$ cat src/rtl/wave_sampler.sv
// Captures one 256-sample audio frame per positive zero crossing into a ping-pong RAM.
// Optional macro WAVE_SAMPLER_DECIMATE_EN accepts only every other sample strobe.
module wave_sampler (
   input  logic        clk,
   input  logic        reset_n,
   input  logic        new_sample_ready,
   input  logic [15:0] new_sample_in,
   input  logic        wave_display_idle,
   output logic [8:0]  write_address,
   output logic        write_enable,
   output logic [7:0]  write_sample,
   output logic        read_index
);

   typedef enum logic [1:0] {
      ST_ARMED  = 2'd0,
      ST_ACTIVE = 2'd1,
      ST_WAIT   = 2'd2
   } state_e;

   state_e      state_q, state_d;
   logic [7:0]  offset_q, offset_d;
   logic [15:0] prev_q, prev_d;
   logic        read_index_q, read_index_d;
   logic        we_q, we_d;
   logic [8:0]  addr_q, addr_d;
   logic [7:0]  data_q, data_d;
   logic        accept;
   logic [7:0]  sample_ob;

`ifdef WAVE_SAMPLER_DECIMATE_EN
   logic phase_q;

   always_ff @(posedge clk or negedge reset_n) begin
      if (!reset_n) begin
         phase_q <= 1'b0;
      end else if (new_sample_ready) begin
         phase_q <= ~phase_q;
      end
   end

   assign accept = new_sample_ready & ~phase_q;
`else
   assign accept = new_sample_ready;
`endif

   // Flip the sign bit to turn two's complement into offset binary.
   assign sample_ob = {~new_sample_in[15], new_sample_in[14:8]};

   // NOTE: every variable gets a default before the case so no path leaves it unassigned (no latches).
   always_comb begin
      state_d      = state_q;
      offset_d     = offset_q;
      prev_d       = prev_q;
      read_index_d = read_index_q;
      we_d         = 1'b0;
      addr_d       = addr_q;
      data_d       = data_q;

      if (accept) begin
         prev_d = new_sample_in;
      end

      case (state_q)
         ST_ARMED: begin
            if (accept && prev_q[15] && !new_sample_in[15]) begin
               we_d     = 1'b1;
               addr_d   = {~read_index_q, 8'd0};
               data_d   = sample_ob;
               offset_d = 8'd1;
               state_d  = ST_ACTIVE;
            end
         end
         ST_ACTIVE: begin
            if (accept) begin
               we_d     = 1'b1;
               addr_d   = {~read_index_q, offset_q};
               data_d   = sample_ob;
               offset_d = offset_q + 8'd1;
               if (offset_q == 8'hFF) begin
                  state_d = ST_WAIT;
               end
            end
         end
         ST_WAIT: begin
            if (wave_display_idle) begin
               read_index_d = ~read_index_q;
               offset_d     = 8'd0;
               state_d      = ST_ARMED;
            end
         end
         default: begin
            state_d = ST_ARMED;
         end
      endcase
   end

   // NOTE: sequential state uses non-blocking assignments so all flops update from pre-edge values.
   always_ff @(posedge clk or negedge reset_n) begin
      if (!reset_n) begin
         state_q      <= ST_ARMED;
         offset_q     <= 8'd0;
         prev_q       <= 16'd0;
         read_index_q <= 1'b0;
         we_q         <= 1'b0;
         addr_q       <= 9'd0;
         data_q       <= 8'd0;
      end else begin
         state_q      <= state_d;
         offset_q     <= offset_d;
         prev_q       <= prev_d;
         read_index_q <= read_index_d;
         we_q         <= we_d;
         addr_q       <= addr_d;
         data_q       <= data_d;
      end
   end

   assign write_enable  = we_q;
   assign write_address = addr_q;
   assign write_sample  = data_q;
   assign read_index    = read_index_q;

endmodule
$ cat config.mk
export PLATFORM = ihp-sg13g2
export DESIGN_NAME = wave_sampler
export DESIGN_NICKNAME = d
export VERILOG_FILES = /design/src/rtl/wave_sampler.sv
export SDC_FILE = /design/constraint.sdc
export NUM_CORES = 1
export LEC_CHECK = 0
export ABC_AREA = 1
export BUFFER_PORTS_ARGS = -buffer_cell sg13g2_buf_1
export CORE_UTILIZATION = 32
export DETAILED_ROUTE_END_ITERATION = 10
export PLACE_DENSITY = 0.56
export SLEW_MARGIN = 20
export SYNTH_ARGS = -nofsm -noshare
export SYNTH_HDL_FRONTEND = slang
export SYNTH_SLANG_ARGS = --single-unit
$ cat constraint.sdc
create_clock -name clk -period 1.4 [get_ports clk]
set_input_delay 0 -clock clk [delete_from_list [all_inputs] [get_ports clk]]
set_output_delay 0 -clock clk [all_outputs]
set_load 0.02 [all_outputs]
==> insert_results.sql <==
INSERT INTO impl_metrics (metric_group, metric, value, unit) VALUES
('min_path', 'min_delay_worst_type', 'in2reg', ''),
('timing', 'relSlewSlack', '90.7', '%'),
('global_route', 'grt_util_all_layers', '4.28', '%'),
('synthesis', 'synth-seq-cells', '30', ''),
('finish', 'finish.cell_count_without_fillers', '181', ''),
('setup_path', 'worst_setup_path_end_kind', 'flop', ''),
('timing', 'pins_over_their_fanout_limit', '0', ''),
('global_route', 'grt_pass1_wl', '6700', 'um'),
('min_path', 'timing.hold.worst_path_depth', '3', ''),
('timing', 'timing.fmax', '0.958', 'GHz'),
('timing', 'setup_viol', '0', ''),
('die', 'die_w', '121', 'um'),
('setup_path', 'crit-reg2reg-capture', 'write_sample[6]', ''),
('setup_path', 'crit_chain', 'nor2_2 -> o21ai_1 -> nand2_2 -> buf_1 -> mux2_1', ''),
('synthesis', 'synthesis.area_per_instance', '18.8', 'um^2'),
('timing', 'final-hold-violation-count', '0', ''),
('synthesis', 'ys_seq_area_share', '62.7', '%'),
('power', 'power.density', '963', 'nW/um^2'),
('detailed_routing', 'postRouteWirelength', '4130', 'um'),
('finish', 'post_route_cells_drive_above_1_share', '12.2', '%'),
('finish', 'areaGrowthSynthToFinish', '23.5', '%'),
('die', 'die_y', '121', 'um'),
('global_route', 'global_route.overflow_total', '0', ''),
('timing', 'unrepaired_setup_endpoints_after_global_routing', 'no', ''),
('detailed_routing', 'number_of_remaining_drc_errors', '0', ''),
('synthesis', 'syn_nets', '145', ''),
('setup_path', 'path_buf_inv', '1', ''),
('cts', 'ctsRootBufferMaster', 'buf_4', ''),
('global_route', 'antenna_found_initial', '0', ''),
('setup_path', 'critPathRequiredTime', '1.50', 'ns'),
('synthesis', 'synth_warnings', '1', ''),
('min_path', 'min-delay-start', 'wave_display_idle', ''),
('setup_path', 'criticalPathCategory', 'reg2reg', ''),
('global_route', 'first_global_vias', '1085', ''),
('synthesis', 'synthDistinctLibCells', '19', ''),
('detailed_routing', 'post_drt_wl_per_cell', '22.8', 'um'),
('setup_path', 'worst_r2r_startpoint', 'state_q[1]', ''),
('die', 'floorplan.rows', '22', ''),
('die', 'core_region_area', '7070', 'um^2'),
('cts', 'htreeDepth', '3', ''),
('global_route', 'grt_start_max_net_pins', '9', ''),
('cts', 'cts_tree', 'done', ''),
('status', 'status', 'finished clean', ''),
('cts', 'clk_transition_reported_paths', '0.04', 'ns'),
('die', 'initial_cell_density_of_the_core', '33.2', '%'),
('timing', 'timing.final.max_slew_violations', '0', ''),
('timing', 'worst_clock_skew', '0.00145', 'ns'),
('power', 'cellLeakagePower', '0.274', 'uW'),
('setup_path', 'worst_path_max_delay_cell', 'buf_1', ''),
('finish', 'postLayoutCellArea', '2890', 'um^2'),
('detailed_routing', 'antenna_left', '0', ''),
('cts', 'cts.sinks', '30', ''),
('setup_path', 'reg2regPathDepth', '5', ''),
('die', 'ios', '39', ''),
('finish', 'fin_util', '41.0', '%'),
('detailed_routing', 'avgViaCountPerCell', '5.46', ''),
('setup_path', 'critPathTopFamily', 'buffers and inverters', ''),
('finish', 'nets', '201', ''),
('synthesis', 'syn-cell-area', '2340', 'um^2'),
('placed_design', 'placed_cell_area', '2590', 'um^2'),
('cts', 'cts_made_buffers', '9', ''),
('detailed_routing', 'drt_first_pass_iters', '4', ''),
('detailed_routing', 'routed_via_count', '988', ''),
('min_path', 'min_delay_worst_endpoint', 'state_q[1]', ''),
('finish', 'most-common-layout-cells', 'buf_1 (37), dfrbpq_1 (30), nand2_1 (22), inv_1 (16), o21ai_1 (16)', ''),
('setup_path', 'timing.critical_path.from_type', 'flop', ''),
('timing', 'post-route-period-util', '74.6', '%'),
('placed_design', 'place_hpwl', '3080', 'um'),
('finish', 'n_antenna_cell', '0', ''),
('placed_design', 'gp_routability_congestion', '0.449', ''),
('setup_path', 'cp.arrival', '1.14', 'ns');
[where the power goes]
group          switching, uW  total [uW]  internal, uW
Combinational            449         714           266
Clock                    191         430           238
Sequential               104        1640          1540
Total                    744        2790          2040
[logic make-up (layout without fill, tap and decap cells)]
kind of cell    after synthesis  after routing  share of synthesized area (%)
buf+inv                      19             75                           5.19
compound gates               24             24                           9.90
flops                        30             30                           62.7
mux                           7              7                           5.42
xor+xnor                      1              1                          0.619
simple gates                 44             44                           16.2
[worst max-delay path by stage]
stage | startpoint | endpoint | cells past startpoint
6_report | state_q[1] | write_sample[6] | 5
5_1_grt | state_q[1] | write_sample[4] | 5
4_1_cts | state_q[1] | write_sample[3] | 5
3_5_place_dp | state_q[1] | write_sample[3] | 5
3_3_place_gp | state_q[1] | write_sample[6] | 5
2_1_floorplan | state_q[0] | offset_q[5] | 6
[cell type report]
type / instances / area (um^2)
fillers: 443 / 4170
flip-flops and latches: 30 / 1470
multi-input cells: 76 / 753
repair buffers: 47 / 432
clock buffers: 9 / 131
inverters: 17 / 98.0
clock inverters: 2 / 10.9
[per-layer routing]
layer / vias up / share of wire (%) / routed length (um) / track usage, %
Metal1: 548 / - / - / -
Metal2: 440 / 54 / 2210 / 10.5
Metal3: 0 / 46 / 1910 / 6.99
Metal4: 0 / 0 / 0 / 0
Metal5: - / 0 / 0 / 0
[synthesized netlist by cell type (all sizes together)]
master | count | area, um^2
inv | 17 | 98.0
nor2 | 9 | 76.2
nand3 | 3 | 27.2
a22oi | 2 | 21.7
nand4 | 4 | 43.5
mux2 | 7 | 127
buf | 2 | 23.6
nand3b | 1 | 12.7
xnor2 | 1 | 14.5
nor3 | 1 | 16.3
dfrbpq | 30 | 1470
nand2 | 26 | 203
o21ai | 16 | 145
a21oi | 6 | 65.3
[timing repair]
action	4_1_cts	5_1_grt
endpoints found under the hold margin	9	0
hold buffers	10	0
setup buffers	0	0
[registers in the layout, summed over array words and instances (netlist names)]
name	flops
offset_q	8
prev_q	1
read_index	1
state_q	2
write_address	9
write_enable	1
write_sample	8
[tightest hold or removal path: stages]
cell and delay, ns:
buf_1 0.08, nand3b_1 0.08, nand2_1 0.05
[metrics by stage]
step | power, uW | hold WS, ns | setup slack, ns
floorplan | 2130 | 0.0809 | 0.585
global placement | 2340 | 0.175 | 0.406
detailed placement | 2360 | 0.185 | 0.366
CTS | 2820 | 0.0206 | 0.356
global route | 2950 | 0.0227 | 0.302
finish | 2790 | 0.0303 | 0.356
No activity file was read; power rests on OpenSTA's default activity.
